### config.mk
export PLATFORM = ihp-sg13g2
export DESIGN_NAME = isp_cam_capture
export DESIGN_NICKNAME = d
export VERILOG_FILES = /design/src/rtl/isp_cam_capture.sv
export SDC_FILE = /design/constraint.sdc
export NUM_CORES = 1
export LEC_CHECK = 0
export ABC_CLOCK_PERIOD_IN_PS = 1500
export BUFFER_PORTS_ARGS = -buffer_cell sg13g2_buf_2
export CORE_MARGIN = 18
export CORE_UTILIZATION = 55
export CTS_BUF_LIST = sg13g2_buf_8
export CTS_CLUSTER_SIZE = 8
export DETAILED_ROUTE_END_ITERATION = 16
export PLACE_DENSITY = 0.84
export SYNTH_ARGS = -nofsm -noshare
export SYNTH_HDL_FRONTEND = slang
export SYNTH_SLANG_ARGS = --single-unit
### constraint.sdc
create_clock -name clk -period 1.5 [get_ports clk]
set_input_delay 0.15 -clock clk [delete_from_list [all_inputs] [get_ports clk]]
set_output_delay 0.15 -clock clk [all_outputs]
set_load 0.02 [all_outputs]
### src/rtl/isp_cam_capture.sv
// Camera parallel-bus capture: syncs PCLK/VSYNC/HREF/D into clk, assembles
// RGB565 pixels, emits frame strobes and checks frame geometry.
module isp_cam_capture #(
    parameter int H_PIXELS = 640,
    parameter int V_LINES  = 480
) (
    input  logic        clk,
    input  logic        reset,
    input  logic        capture_en,
    input  logic        cam_pclk,
    input  logic        cam_vsync,
    input  logic        cam_href,
    input  logic [7:0]  cam_data,
    output logic        new_frame,
    output logic        data_valid,
    output logic [15:0] pixel_data,
    output logic [9:0]  pixel_x,
    output logic [8:0]  pixel_y,
    output logic        frame_done,
    output logic        frame_err
);

    localparam logic [9:0] LP_H = 10'(H_PIXELS);
    localparam logic [8:0] LP_V = 9'(V_LINES);

    typedef enum logic [1:0] {
        S_IDLE,
        S_WAIT_VS,
        S_VBLANK,
        S_ACTIVE
    } state_t;

    state_t r_state;
    state_t w_next;

    logic       r_pclk_s1, r_pclk_s2, r_pclk_s3;
    logic       r_vs_s1, r_vs_s2, r_vs_s3;
    logic       r_href_s1, r_href_s2, r_href_s3;
    logic [7:0] r_data_s1, r_data_s2;

    logic [9:0] r_x;
    logic [8:0] r_y;
    logic       r_phase;
    logic [7:0] r_hi;
    logic       r_err;

    logic       w_pclk_rise;
    logic       w_vs_rise;
    logic       w_vs_fall;
    logic       w_href_fall;
    logic       w_start;
    logic       w_end;
    logic       w_active;
    logic       w_cap;
    logic       w_lend;
    logic       w_ovf;
    logic       w_lerr;
    logic [8:0] w_y_nx;
    logic [8:0] w_y_end;

    always_ff @(posedge clk or negedge reset) begin
        if (!reset) begin
            r_pclk_s1 <= 1'b0;
            r_pclk_s2 <= 1'b0;
            r_pclk_s3 <= 1'b0;
            r_vs_s1   <= 1'b0;
            r_vs_s2   <= 1'b0;
            r_vs_s3   <= 1'b0;
            r_href_s1 <= 1'b0;
            r_href_s2 <= 1'b0;
            r_href_s3 <= 1'b0;
            r_data_s1 <= 8'h00;
            r_data_s2 <= 8'h00;
        end else begin
            r_pclk_s1 <= cam_pclk;
            r_pclk_s2 <= r_pclk_s1;
            r_pclk_s3 <= r_pclk_s2;
            r_vs_s1   <= cam_vsync;
            r_vs_s2   <= r_vs_s1;
            r_vs_s3   <= r_vs_s2;
            r_href_s1 <= cam_href;
            r_href_s2 <= r_href_s1;
            r_href_s3 <= r_href_s2;
            r_data_s1 <= cam_data;
            r_data_s2 <= r_data_s1;
        end
    end

    assign w_pclk_rise = r_pclk_s2 & ~r_pclk_s3;
    assign w_vs_rise   = r_vs_s2 & ~r_vs_s3;
    assign w_vs_fall   = ~r_vs_s2 & r_vs_s3;
    assign w_href_fall = ~r_href_s2 & r_href_s3;

    always_ff @(posedge clk or negedge reset) begin
        if (!reset) r_state <= S_IDLE;
        else        r_state <= w_next;
    end

    always_comb begin
        w_next  = r_state;
        w_start = 1'b0;
        w_end   = 1'b0;
        unique case (r_state)
            S_IDLE: begin
                if (capture_en) w_next = S_WAIT_VS;
            end
            S_WAIT_VS: begin
                if (r_vs_s2) w_next = S_VBLANK;
            end
            S_VBLANK: begin
                if (w_vs_fall) begin
                    w_next  = S_ACTIVE;
                    w_start = 1'b1;
                end
            end
            S_ACTIVE: begin
                if (w_vs_rise) begin
                    w_end  = 1'b1;
                    w_next = capture_en ? S_VBLANK : S_IDLE;
                end
            end
            default: w_next = S_IDLE;
        endcase
    end

    assign w_active = (r_state == S_ACTIVE);
    assign w_cap    = w_active & w_pclk_rise & r_href_s2;
    assign w_lend   = w_active & w_href_fall;
    assign w_ovf    = w_cap & r_phase & (r_x >= LP_H);
    assign w_lerr   = w_lend & ((r_x != LP_H) | r_phase);
    assign w_y_nx   = (r_y == 9'h1FF) ? r_y : r_y + 9'd1;
    // A line end coinciding with the frame end must count toward the row total.
    assign w_y_end  = w_lend ? w_y_nx : r_y;

    always_ff @(posedge clk or negedge reset) begin
        if (!reset) begin
            new_frame  <= 1'b0;
            data_valid <= 1'b0;
            pixel_data <= 16'h0000;
            pixel_x    <= 10'd0;
            pixel_y    <= 9'd0;
            frame_done <= 1'b0;
            frame_err  <= 1'b0;
            r_x        <= 10'd0;
            r_y        <= 9'd0;
            r_phase    <= 1'b0;
            r_hi       <= 8'h00;
            r_err      <= 1'b0;
        end else begin
            new_frame  <= w_start;
            frame_done <= w_end;
            data_valid <= 1'b0;
            if (w_start) begin
                r_x     <= 10'd0;
                r_y     <= 9'd0;
                r_phase <= 1'b0;
                r_err   <= 1'b0;
            end else if (w_active) begin
                if (w_cap) begin
                    if (!r_phase) begin
                        r_hi    <= r_data_s2;
                        r_phase <= 1'b1;
                    end else begin
                        r_phase <= 1'b0;
                        if (r_x < LP_H) begin
                            data_valid <= 1'b1;
                            pixel_data <= {r_hi, r_data_s2};
                            pixel_x    <= r_x;
                            pixel_y    <= r_y;
                            r_x        <= r_x + 10'd1;
                        end
                    end
                end
                if (w_lend) begin
                    r_x     <= 10'd0;
                    r_phase <= 1'b0;
                    r_y     <= w_y_nx;
                end
                if (w_ovf | w_lerr) r_err <= 1'b1;
                if (w_end) begin
                    frame_err <= r_err | w_ovf | w_lerr
                               | (w_y_end != LP_V);
                end
            end
        end
    end

endmodule

# After elaboration in Yosys (flattened, before gate mapping)
# Cells that the tools add are included.
[op_classes]
add_sub_neg = 2
order_cmp = 2
eq_ne = 10
mux = 33
n_bitwise = 21
reduce_logical = 13
[op_table]
columns = ["cell", "count"]
rows = [
  ["10-bit 2-to-1 mux", 6],
  ["9-bit 2-to-1 mux", 4],
  ["1-bit 2-to-1 mux", 17],
  ["4-bit AND reduction", 3],
  ["10-bit by 1-bit adder with 10-bit output, second input constant", 1],
  ["1-bit AND", 10],
  ["10-bit greater-or-equal comparator, second input constant", 1],
  ["10-bit less-than comparator, second input constant", 1],
  ["2-bit 2-to-1 mux", 5],
  ["10-bit != test, second input constant", 1],
  ["9-bit by 1-bit adder with 9-bit output, second input constant", 1],
  ["9-bit equality test, second input constant", 1],
  ["9-bit != test, second input constant", 1],
  ["3-bit nonzero test", 3],
  ["2-bit != test, second input constant", 4],
  ["2-bit case mux with 4 select lines", 1],
  ["1-bit NOT", 6],
  ["1-bit bitwise OR", 5],
  ["5-bit AND reduction", 1],
  ["2-bit equality test, second input constant", 2],
  ["2-bit AND reduction", 2],
  ["2-bit nonzero test", 2],
  ["3-bit AND reduction", 1],
  ["2-bit by 1-bit equality test with 1-bit output, second input constant", 1],
  ["2-bit zero test", 1],
]
[totals]
register_bits = 95
in_bits = 14
output_inout_bits = 39
word_cells = 105

# Depth between registers and ports, before layout
# Gate-level depths: netlist of the first run.
[logic_depth]
depth_word = 10
ltp_mapped = 7
mapped_depth_nobuf = 6

# Worst setup path before layout of the first run
# OpenSTA, ideal clock, no wires.
[synth_path]
path_kind = "flip-flop to flip-flop"
start = "register r_x[7]"
end = "register r_x[8]"
setup_time_ns = 0.122
arrival_time_ns = 1.055
required_time_ns = 1.378
path_slack_ns = 0.323
path_stages_with_launch = 8
n_path_buf = 1
period_less_slack_ns = 1.177
path_cell_list = "dfrbpq_1 -> o21ai_1 -> nand4_1 -> buf_2 -> nor3_2 -> nand4_1 -> xnor2_1 -> nor2_1"
[synth_via]
elab_chain_len = 7
word_cells_on_any_way = 10
cone_classes = "add/sub: 1; order compare: 1; mux: 6; reduce/logical: 2"
[synth_rtl]
columns = ["item", "line", "source"]
rows = [
  ["start: declaration", "41", "logic [9:0] r_x;"],
  ["start signal: assignment", "170", "r_x <= r_x + 10'd1;"],
  ["10-bit by 1-bit adder with 10-bit output", "170", ""],
  ["10-bit 2-to-1 mux", "165", "if (r_x < LP_H) begin"],
  ["10-bit 2-to-1 mux", "160", "if (!r_phase) begin"],
  ["10-bit 2-to-1 mux", "159", "if (w_cap) begin"],
  ["10-bit 2-to-1 mux", "174", "if (w_lend) begin"],
  ["10-bit 2-to-1 mux", "158", "end else if (w_active) begin"],
  ["10-bit 2-to-1 mux", "153", "if (w_start) begin"],
]
# Parallel ways exist; a longest one is shown, timed or not. The select of a mux whose other input is x is not followed.
# A chain may end at the register's enable or synchronous reset.

# Final worst setup path of the first run
[layout_path]
start = "register r_state[1]"
end = "register pixel_y[3]"
[layout_via]
elab_chain_len = 4
word_cells_on_any_way = 7
cone_classes = "eq/ne: 2; mux: 1; bitwise: 3; reduce/logical: 1"
[layout_rtl]
columns = ["item", "line", "source"]
rows = [
  ["start: declaration", "33", "state_t r_state;"],
  ["start signal: assignment", "96", "else r_state <= w_next;"],
  ["2-bit equality test (on tied branches)", "126, 103", ""],
  ["1-bit AND / 1-bit 2-to-1 mux (equally long branches)", "127, 103", ""],
  ["1-bit AND / 1-bit NOT (equally long branches)", "n/a", ""],
  ["5-bit AND reduction (no source line) *", "n/a", ""],
  ["end signal: assignment", "169", "pixel_y <= r_y;"],
  ["end: declaration", "18", "output logic [8:0] pixel_y,"],
]
# Mark *: on every way between the ends. The rest lies on a longest branch, timed or not.

==> results.cfg, run 1 <==
[yosys]
yosys_warnings = 1
synth_top_cell_area_share_pct = 69.8
synthTopCellsByArea = dfrbpq_1, mux2_1, nor2_1, o21ai_1, nand2_1
syn_area_mm2 = 0.00666
seq_area_frac_synth_pct = 69.8
synth_area_per_cell_um2 = 23.9
synthDistinctLibCells = 27
synth_cells = 279
synthTopCellsByCount = dfrbpq_1, mux2_1, nor2_1
ys_ff_latch = 95
synth_ff_type = dfrbpq_1
synth_nets = 293
synth_top_area_cell = dfrbpq_1
synth.most_common_cell = dfrbpq_1

[timing]
finalCritPeriodShare_pct = 91.9
fmaxAchievable_mhz = 726
fin_tns_setup_ns = 0
slew_violations = 0
min_period_ns = 1.38
setup_violations = 0
finalHoldViolCount = 0
skew_ns = 0.00434
holdWs_ns = 0.0215
worst_pin_slew_ns = 0.239
slew_headroom_pct = 90.5
drv_fanout = 1
rsz0062_at_grt = no

[die]
die_w_um = 146
row_count = 28
initial_core_util_pct = 57.5
dieHeight_um = 146
coreArea_mm2 = 0.0116
io_pins = 53
die-area_mm2 = 0.0213
tap_cells = 0

[min_path]
hp-class = in -> reg

[clock_tree]
clkTransAtPathRegs_ns = 0.03
clockBufferDepth = 2
cts_root_buffer = buf_8
clock_sinks = 95
cts-buffers-inserted = 17
ctsHtreeMaxLevel = 4
clkLatencyLatePin_ns = 0.23
cts_tree = done

[outcome]
violations = fanout limit
status = finished, violations left

[flow_run]
drv_cap = 0

[power]
p_per_area_mw_per_mm2 = 775
leakagePower_nw = 286
ir_drop_mv = 4.68

[layout]
layout-drive-gt1-share_pct = 20.0
diodes = 0
area_delta_synth_final_pct = 18.7
final_util_pct = 68.3
layout.nets = 400

[grt]
grt_pass1_wl_um = 15100
grt_use_total_pct = 6.36
antenna_found_initial = 0
grt_pass1_vias = 2345
grt_max_degree = 17
overflow = 0

[detailed_routing]
antenna_left = 0
drc_errors = 0
vias = 2322
vias_per_cell = 6.03
wl_per_cell_um = 25.2
routed_wl_um = 9700
drt_iter0_drc = 142
drt_first_pass_iters = 4

[setup_path]
arrival_ns = 1.49
worstSetupPathType = reg -> reg
worstPathMaxFanout = 8
critPathLaunchType = flip-flop
end_kind = flip-flop
required_ns = 1.61

[place]
port_buffers = 52
routabilityCongestion = 0.472
detailed_place_hpwl_um = 7300
where the power goes:
part | switching [mW] | total (mW) | internal [mW]
logic | 0.353 | 0.678 | 0.326
registers | 0.142 | 4.07 | 3.93
clock network | 0.556 | 1.38 | 0.826
total | 1.05 | 6.13 | 5.08
layout by cell type (no fill, tap or decap):
cell,instances
a21o_1,2
a21oi_1,11
a22oi_1,3
and2_1,10
and3_1,3
and4_1,2
buf_1,31
buf_2,54
buf_4,1
buf_8,17
dfrbpq_1,95
dlygate4sd3_1,10
inv_1,15
mux2_1,36
nand2_1,16
nand2_2,1
nand2b_1,1
nand3_1,7
nand3b_1,1
nand4_1,5
nor2_1,21
nor2b_1,3
nor3_1,4
nor3_2,4
nor4_1,3
o21ai_1,14
or2_1,2
or3_1,1
xnor2_1,8
xor2_1,4
cell families after synthesis:
group	count (synthesis)	synth area share, %
mux	36	9.80
flops	95	69.8
xor+xnor	12	2.61
buf+inv	22	2.04
simple gates	84	11.4
compound gates	30	4.27
metrics by stage:
step	instance area (µm²)	worst slack [ns]	instances	power [mW]
after floorplan	6660	0.323	279	4.48
after global placement	7320	0.139	356	4.74
after detailed placement	7320	0.0844	356	4.77
after CTS	7760	0.0837	376	6.16
after global routing	7910	0.0357	385	6.35
final	7910	0.122	385	6.13
cell type report:
cell class	count	area (µm²)
clock buffers	17	401
clock inverters	1	5.44
fillers	509	3670
inverters	14	76.2
multi-input cells	162	1880
flip-flops and latches	95	4650
repair buffers	96	893
worst paths after layout:
| path | start | to | slack [ns] | depth (start not counted) |
|---|---|---|---|---|
| min in group asynchronous | reset | pixel_data[10]$_DFFE_PN0P_ | 0.14 | 1 |
| max in group asynchronous | reset | pixel_data[6]$_DFFE_PN0P_ | 0.89 | 3 |
| worst min register to register | r_data_s1[3]$_DFF_PN0_ | r_data_s2[3]$_DFF_PN0_ | 0.19 | 0 |
| worst min-delay path | cam_data[7] | r_data_s1[7]$_DFF_PN0_ | 0.02 | 1 |
| worst max-delay path | r_state[1]$_DFFE_PN0P_ | pixel_y[3]$_DFFE_PN0P_ | 0.12 | 7 |
| worst max register to register | r_state[1]$_DFFE_PN0P_ | pixel_y[3]$_DFFE_PN0P_ | 0.12 | 7 |
worst max-delay path: stages, from the launching register on:
cell and delay (ns):
dfrbpq_1 0.22, and2_1 0.14, nand4_1 0.14, buf_4 0.12, buf_1 0.13, buf_1 0.17, buf_1 0.18, mux2_1 0.16
routing by layer:
metal | GRT usage [%] | up-vias | wire (µm)
Metal5 | 0 | - | 0
Metal4 | 0.0434 | 0 | 211
Metal3 | 9.15 | 38 | 3980
Metal2 | 17.3 | 1040 | 5510
Metal1 | - | 1244 | -
timing repair:
item | in CTS | in global routing
setup buffers | 0 | 1
hold buffers | 2 | 8
gates resized for setup | 0 | 1
endpoints found under the hold margin | 2 | 8
endpoints found under the setup margin | 0 | 8
sequential cells by signal, summed over array words and instances (netlist names), 8 cells and up:
| register | flops |
|---|---|
| pixel_y | 9 |
| pixel_data | 16 |
| pixel_x | 10 |
| r_data_s2 | 8 |
| r_y | 9 |
| r_x | 10 |
| r_hi | 8 |
| r_data_s1 | 8 |
Note: power is estimated with default switching activity, not from simulation.
==> run 2: changes to the inputs <==
Settings changed: ABC_AREA from default to 1.
==> results.cfg, run 2 <==
[setup_path]
critPathLaunchType = flip-flop
max_stage_delay_ns = 0.24
crit_family = simple AND/OR/NAND/NOR gates
required_ns = 1.59
critPathSlowestCell = dfrbpq_1
reg2reg_slack_ns = 0.11
arrival_ns = 1.48
path_buf_inv = 3
cp.depth = 8
end_kind = flip-flop
worstPathMaxFanout = 8
crit_start = r_state[0]$_DFFE_PN0P_
path_cells = nand2_2 > inv_1 > nand3_1 > nor3_2 > buf_2 > buf_1 > nor2_1 > a21oi_1
worstReg2RegEnd = pixel_data[2]$_DFFE_PN0P_
cp-endpoint = pixel_data[2]$_DFFE_PN0P_
r2r-start = r_state[0]$_DFFE_PN0P_
reg2regPathDepth = 8
worstSetupPathType = reg -> reg

[yosys]
synthDistinctLibCells = 22
synth-compound-area-share_pct = 6.30
synth_top_area_cell = dfrbpq_1
synthTopCellsByCount = dfrbpq_1, nor2_1, nand2_1
synth_ff_type = dfrbpq_1
synthTopCellsByArea = dfrbpq_1, nor2_1, nand2_1, a21oi_1, inv_1
yosys.area_share.xor_xnor_pct = 0.433
synth.most_common_cell = dfrbpq_1
syn_area_mm2 = 0.00671
synth_comb_area_leader = simple AND/OR/NAND/NOR gates
synth_cells = 344
synthMuxAreaShare_pct = 2.70
synth_area_per_cell_um2 = 19.5
seq_area_frac_synth_pct = 69.4
synth_top_cell_area_share_pct = 69.4
synth_nets = 358
ys_ff_latch = 95
yosys_warnings = 1
synthSimpleGateAreaFrac_pct = 16.9

[layout]
area_delta_synth_final_pct = 18.5
layout.nets = 466
largest_reg_flops = 16
final_util_pct = 68.3
layout-drive-gt1-share_pct = 16.9
most-common-layout-cells = dfrbpq_1, nor2_1, buf_2
num-fill-cells = 523
regMostFlops = pixel_data
top_regs = pixel_data (16), pixel_x (10), r_x (10)
layout_commonest_cell = dfrbpq_1
diodes = 0

[power]
ir_drop_mv = 7.51
combPwrFrac_pct = 15.3
leakagePower_nw = 283
swShare_pct = 20.2
power_mw = 6.81
p_switching_mw = 1.37
p_per_area_mw_per_mm2 = 856
clkPwrFrac_pct = 20.4
p_int_mw = 5.43
power_frac_seq_pct = 64.3

[clock_tree]
post-cts-setup-buffers = 0
cts_tree = done
clkTransAtPathRegs_ns = 0.03
cts_root_buffer = buf_8
clkLatencyLatePin_ns = 0.23
clockBufferDepth = 2
cts-buffers-inserted = 17
ctsHtreeMaxLevel = 4
clock_sinks = 95

[timing]
slew_violations = 0
setup_violations = 0
min_period_ns = 1.39
worst_pin_slew_ns = 0.329
layout_setup_ws_ns = 0.115
rsz0062_at_grt = yes
finalHoldViolCount = 0
slew_headroom_pct = 86.9
finalCritPeriodShare_pct = 92.3
fmaxAchievable_mhz = 722
skew_ns = 0.00536
drv_fanout = 1

[detailed_routing]
antenna_left = 0
drc_errors = 0
drt_first_pass_iters = 4
routed_wl_um = 10200
vias = 2568
drt_iter0_drc = 156
wl_per_cell_um = 22.5
vias_per_cell = 5.69

[die]
row_count = 28
coreArea_mm2 = 0.0116
die_w_um = 146
io_pins = 53
die-area_mm2 = 0.0214
initial_core_util_pct = 57.7
dieHeight_um = 146
tap_cells = 0

[grt]
grt_pass1_vias = 2648
grt_use_total_pct = 7.00
grt_pass1_wl_um = 16700
overflow = 0
grt_max_degree = 17
antenna_found_initial = 0

[outcome]
violations = fanout limit
status = finished, violations left

[flow_run]
drv_cap = 0

[place]
routabilityCongestion = 0.480
dp_slack_ns = 0.0831
detailed_place_hpwl_um = 7990
port_buffers = 52

[min_path]
hp-class = in -> reg
==> run 2: cell types whose count changed in the layout (fill, tap and decap cells not counted), moves of 4 or more <==
cell | previous run | this run
nand2_1 | 16 | 46
xor2_1 | 4 | 0
inv_1 | 15 | 37
nand4_1 | 5 | 0
a21oi_1 | 11 | 32
nor3_1 | 4 | 17
mux2_1 | 36 | 10
xnor2_1 | 8 | 2
nor2_1 | 21 | 58
nand3_1 | 7 | 11
and2_1 | 10 | 0
==> run 2: cell families after synthesis <==
group	Yosys count
simple gates	144
flops	95
xor+xnor	2
mux	10
buf+inv	47
compound gates	46
==> run 2: worst min-delay path, cell delays in order <==
cell and delay, ns:
buf_2 0.06, nor3_1 0.04, nor2_1 0.05
==> run 2: per-layer routing <==
layer / global-route usage [%] / routed length [µm]
Metal4: 0 / 227
Metal3: 10.5 / 4090
Metal2: 18.6 / 5840
Metal5: 0 / 7
==> run 2: how the worst min path moves through the flow <==
| stage | cells past startpoint | start | slack (ns) | endpoint |
|---|---|---|---|---|
| 5_1_grt | 3 | capture_en | 0.13 | r_state[1]$_DFFE_PN0P_ |
| 3_5_place_dp | 0 | r_data_s1[6]$_DFF_PN0_ | 0.18 | r_data_s2[6]$_DFF_PN0_ |
| 2_1_floorplan | 0 | cam_data[0] | 0.18 | r_data_s1[0]$_DFF_PN0_ |
| 6_report | 3 | capture_en | 0.14 | r_state[1]$_DFFE_PN0P_ |
| 4_1_cts | 1 | cam_data[1] | 0.0001 | r_data_s1[1]$_DFF_PN0_ |
| 3_3_place_gp | 0 | r_data_s1[2]$_DFF_PN0_ | 0.18 | r_data_s2[2]$_DFF_PN0_ |
==> run 2: area by class of cell <==
type | count | area (µm²) | area share, %
clock buffer | 17 | 401 | 5.04
clock inverter | 1 | 5.44 | 0.0685
inverter | 37 | 203 | 2.56
multi-input combinational | 202 | 1770 | 22.2
sequential | 95 | 4650 | 58.5
timing repair buffer | 99 | 920 | 11.6
==> run 2: what timing repair did <==
action | CTS | global route
hold buffers | 9 | 2
endpoints found under the setup margin | 0 | 20
resized for setup | 0 | 2
hold endpoints to repair | 9 | 2
==> run 2: per-stage QoR <==
step	hold slack, ns	cells	TNS, ns	instance area [µm²]
after CTS	0.000132	449	0	7910
after detailed placement	0.184	422	0	7360
final	0.142	451	0	7950
after global placement	0.184	422	0	7360
after global routing	0.130	451	-0.00897	7950
after floorplan	0.182	344	0	6710
==> run 2: power by group through the flow <==
stage	logic, mW	clock network (mW)	registers [mW]
finish	1.04	1.39	4.38
global route	1.16	1.52	4.43
CTS	1.06	1.42	4.38
detailed placement	1.04	0	4.41
global placement	0.998	0	4.40
floorplan	0.402	0	4.55
==> run 3: changes to the inputs <==
Settings changed: CORE_ASPECT_RATIO from default to 0.9, CORE_UTILIZATION 55 to 45, CTS_BUF_LIST sg13g2_buf_8 to default, PLACE_DENSITY 0.84 to 0.71.
==> results.cfg, run 3 (synthesis gave the netlist of run 2 again) <==
[die]
io_pins = 53
die-area_mm2 = 0.0250
dieHeight_um = 152
row_count = 30
tap_cells = 0
initial_core_util_pct = 46.2
coreArea_mm2 = 0.0145
die_w_um = 165

[timing]
setup_violations = 0
slew_headroom_pct = 87.5
min_period_ns = 1.32
finalHoldViolCount = 0
finalCritPeriodShare_pct = 88.0
rsz0062_at_grt = no
fmaxAchievable_mhz = 758
holdWs_ns = 0.0530
layout_setup_ws_ns = 0.180
drv_fanout = 1
fin_tns_setup_ns = 0
skew_ns = 0.00514
slew_violations = 0
worst_pin_slew_ns = 0.315

[detailed_routing]
vias_per_cell = 5.66
antenna_left = 0
drt_iter0_drc = 130
wl_per_cell_um = 22.4
vias = 2566
drc_errors = 0
drt_first_pass_iters = 4
routed_wl_um = 10100

[place]
detailed_place_hpwl_um = 7880
place_inst = 422
dp_slack_ns = 0.0731
placed_area_mm2 = 0.00736
routabilityCongestion = 0.465
port_buffers = 52

[clock_tree]
clock_sinks = 95
cts_root_buffer = buf_4
ctsHtreeMaxLevel = 4
clkLatencyLatePin_ns = 0.33
clockBufferDepth = 2
cts_tree = done
clkTransAtPathRegs_ns = 0.03
cts-buffers-inserted = 17

[setup_path]
worstPathMaxFanout = 7
required_ns = 1.70
end_kind = flip-flop
critPathLaunchType = flip-flop
arrival_ns = 1.52
worstSetupPathType = reg -> reg

[grt]
grt_max_degree = 17
grt_pass1_vias = 2718
use_metal3_pct = 8.90
use_metal2_pct = 15.2
grt.busiest_layer = Metal2
overflow = 0
grt_use_total_pct = 5.87
antenna_found_initial = 0
grt_pass1_wl_um = 16700
metal4_usage_pct = 0

[layout]
layout_commonest_cell = dfrbpq_1
diodes = 0
final_util_pct = 54.7
top_regs = pixel_data (16), pixel_x (10), r_x (10)
regMostFlops = pixel_data
area_delta_synth_final_pct = 18.6
layout-drive-gt1-share_pct = 17.0
most-common-layout-cells = dfrbpq_1, nor2_1, buf_2
fin_area_mm2 = 0.00796
stdcell_count = 453
layout.nets = 468
largest_reg_flops = 16

[power]
clkPwrFrac_pct = 20.3
swShare_pct = 20.1
p_per_area_mw_per_mm2 = 851
p_switching_mw = 1.36
combPwrFrac_pct = 15.1
ir_drop_mv = 6.78
power_frac_seq_pct = 64.5
power_mw = 6.77
leakagePower_nw = 455
p_int_mw = 5.41

[outcome]
status = finished, violations left
violations = fanout limit

[min_path]
hp-class = in -> reg

[flow_run]
drv_cap = 0
[run 3: timing repair]
action | in CTS | in global routing
endpoints found under the setup margin | 0 | 22
setup buffers | 0 | 2
endpoints found under the hold margin | 11 | 0
gates resized for setup | 0 | 4
hold buffers | 11 | 0
[run 3: metal layers]
layer | wire length, µm | vias up
Metal5 | 0 | -
Metal4 | 183 | 0
Metal3 | 4330 | 38
Metal2 | 5630 | 1121
Metal1 | - | 1407
[run 3: path summary, 6_finish.rpt]
kind	depth (start not counted)	from	to	slack [ns]
hold / removal	3	capture_en	r_state[1]$_DFFE_PN0P_	0.05
setup / recovery	10	r_state[0]$_DFFE_PN0P_	r_x[6]$_DFFE_PN0P_	0.18
setup reg to reg	10	r_state[0]$_DFFE_PN0P_	r_x[6]$_DFFE_PN0P_	0.18
min in group asynchronous	2	reset	r_data_s1[1]$_DFF_PN0_	0.20
max in group asynchronous	3	reset	r_x[6]$_DFFE_PN0P_	0.95
hold reg to reg	0	r_href_s1$_DFF_PN0_	r_href_s2$_DFF_PN0_	0.19
[run 3: layout make-up]
class                           count  area (µm²)
Clock buffer                       17         392
Clock inverter                      1        5.44
Fill cell                         790        6580
Inverter                           37         203
Multi-Input combinational cell    202        1770
Sequential cell                    95        4660
Timing Repair Buffer              101         934
[run 3: power by group through the flow]
| stage | Clock [mW] | Sequential, mW | Combinational, mW |
|---|---|---|---|
| final | 1.38 | 4.37 | 1.02 |
| after global routing | 1.51 | 4.43 | 1.15 |
| after CTS | 1.41 | 4.38 | 1.04 |
| after detailed placement | 0 | 4.41 | 1.02 |
| after global placement | 0 | 4.41 | 1.01 |
| after floorplan | 0 | 4.55 | 0.402 |
[run 3: worst max-delay path, cell delays in order, from the launching register on]
cell	delay [ns]
dfrbpq_2	0.22
nand2_2	0.09
inv_1	0.07
nand3_1	0.15
nor3_2	0.20
buf_1	0.12
inv_2	0.06
buf_1	0.09
nor2_1	0.09
nor2_1	0.05
nor3_1	0.07
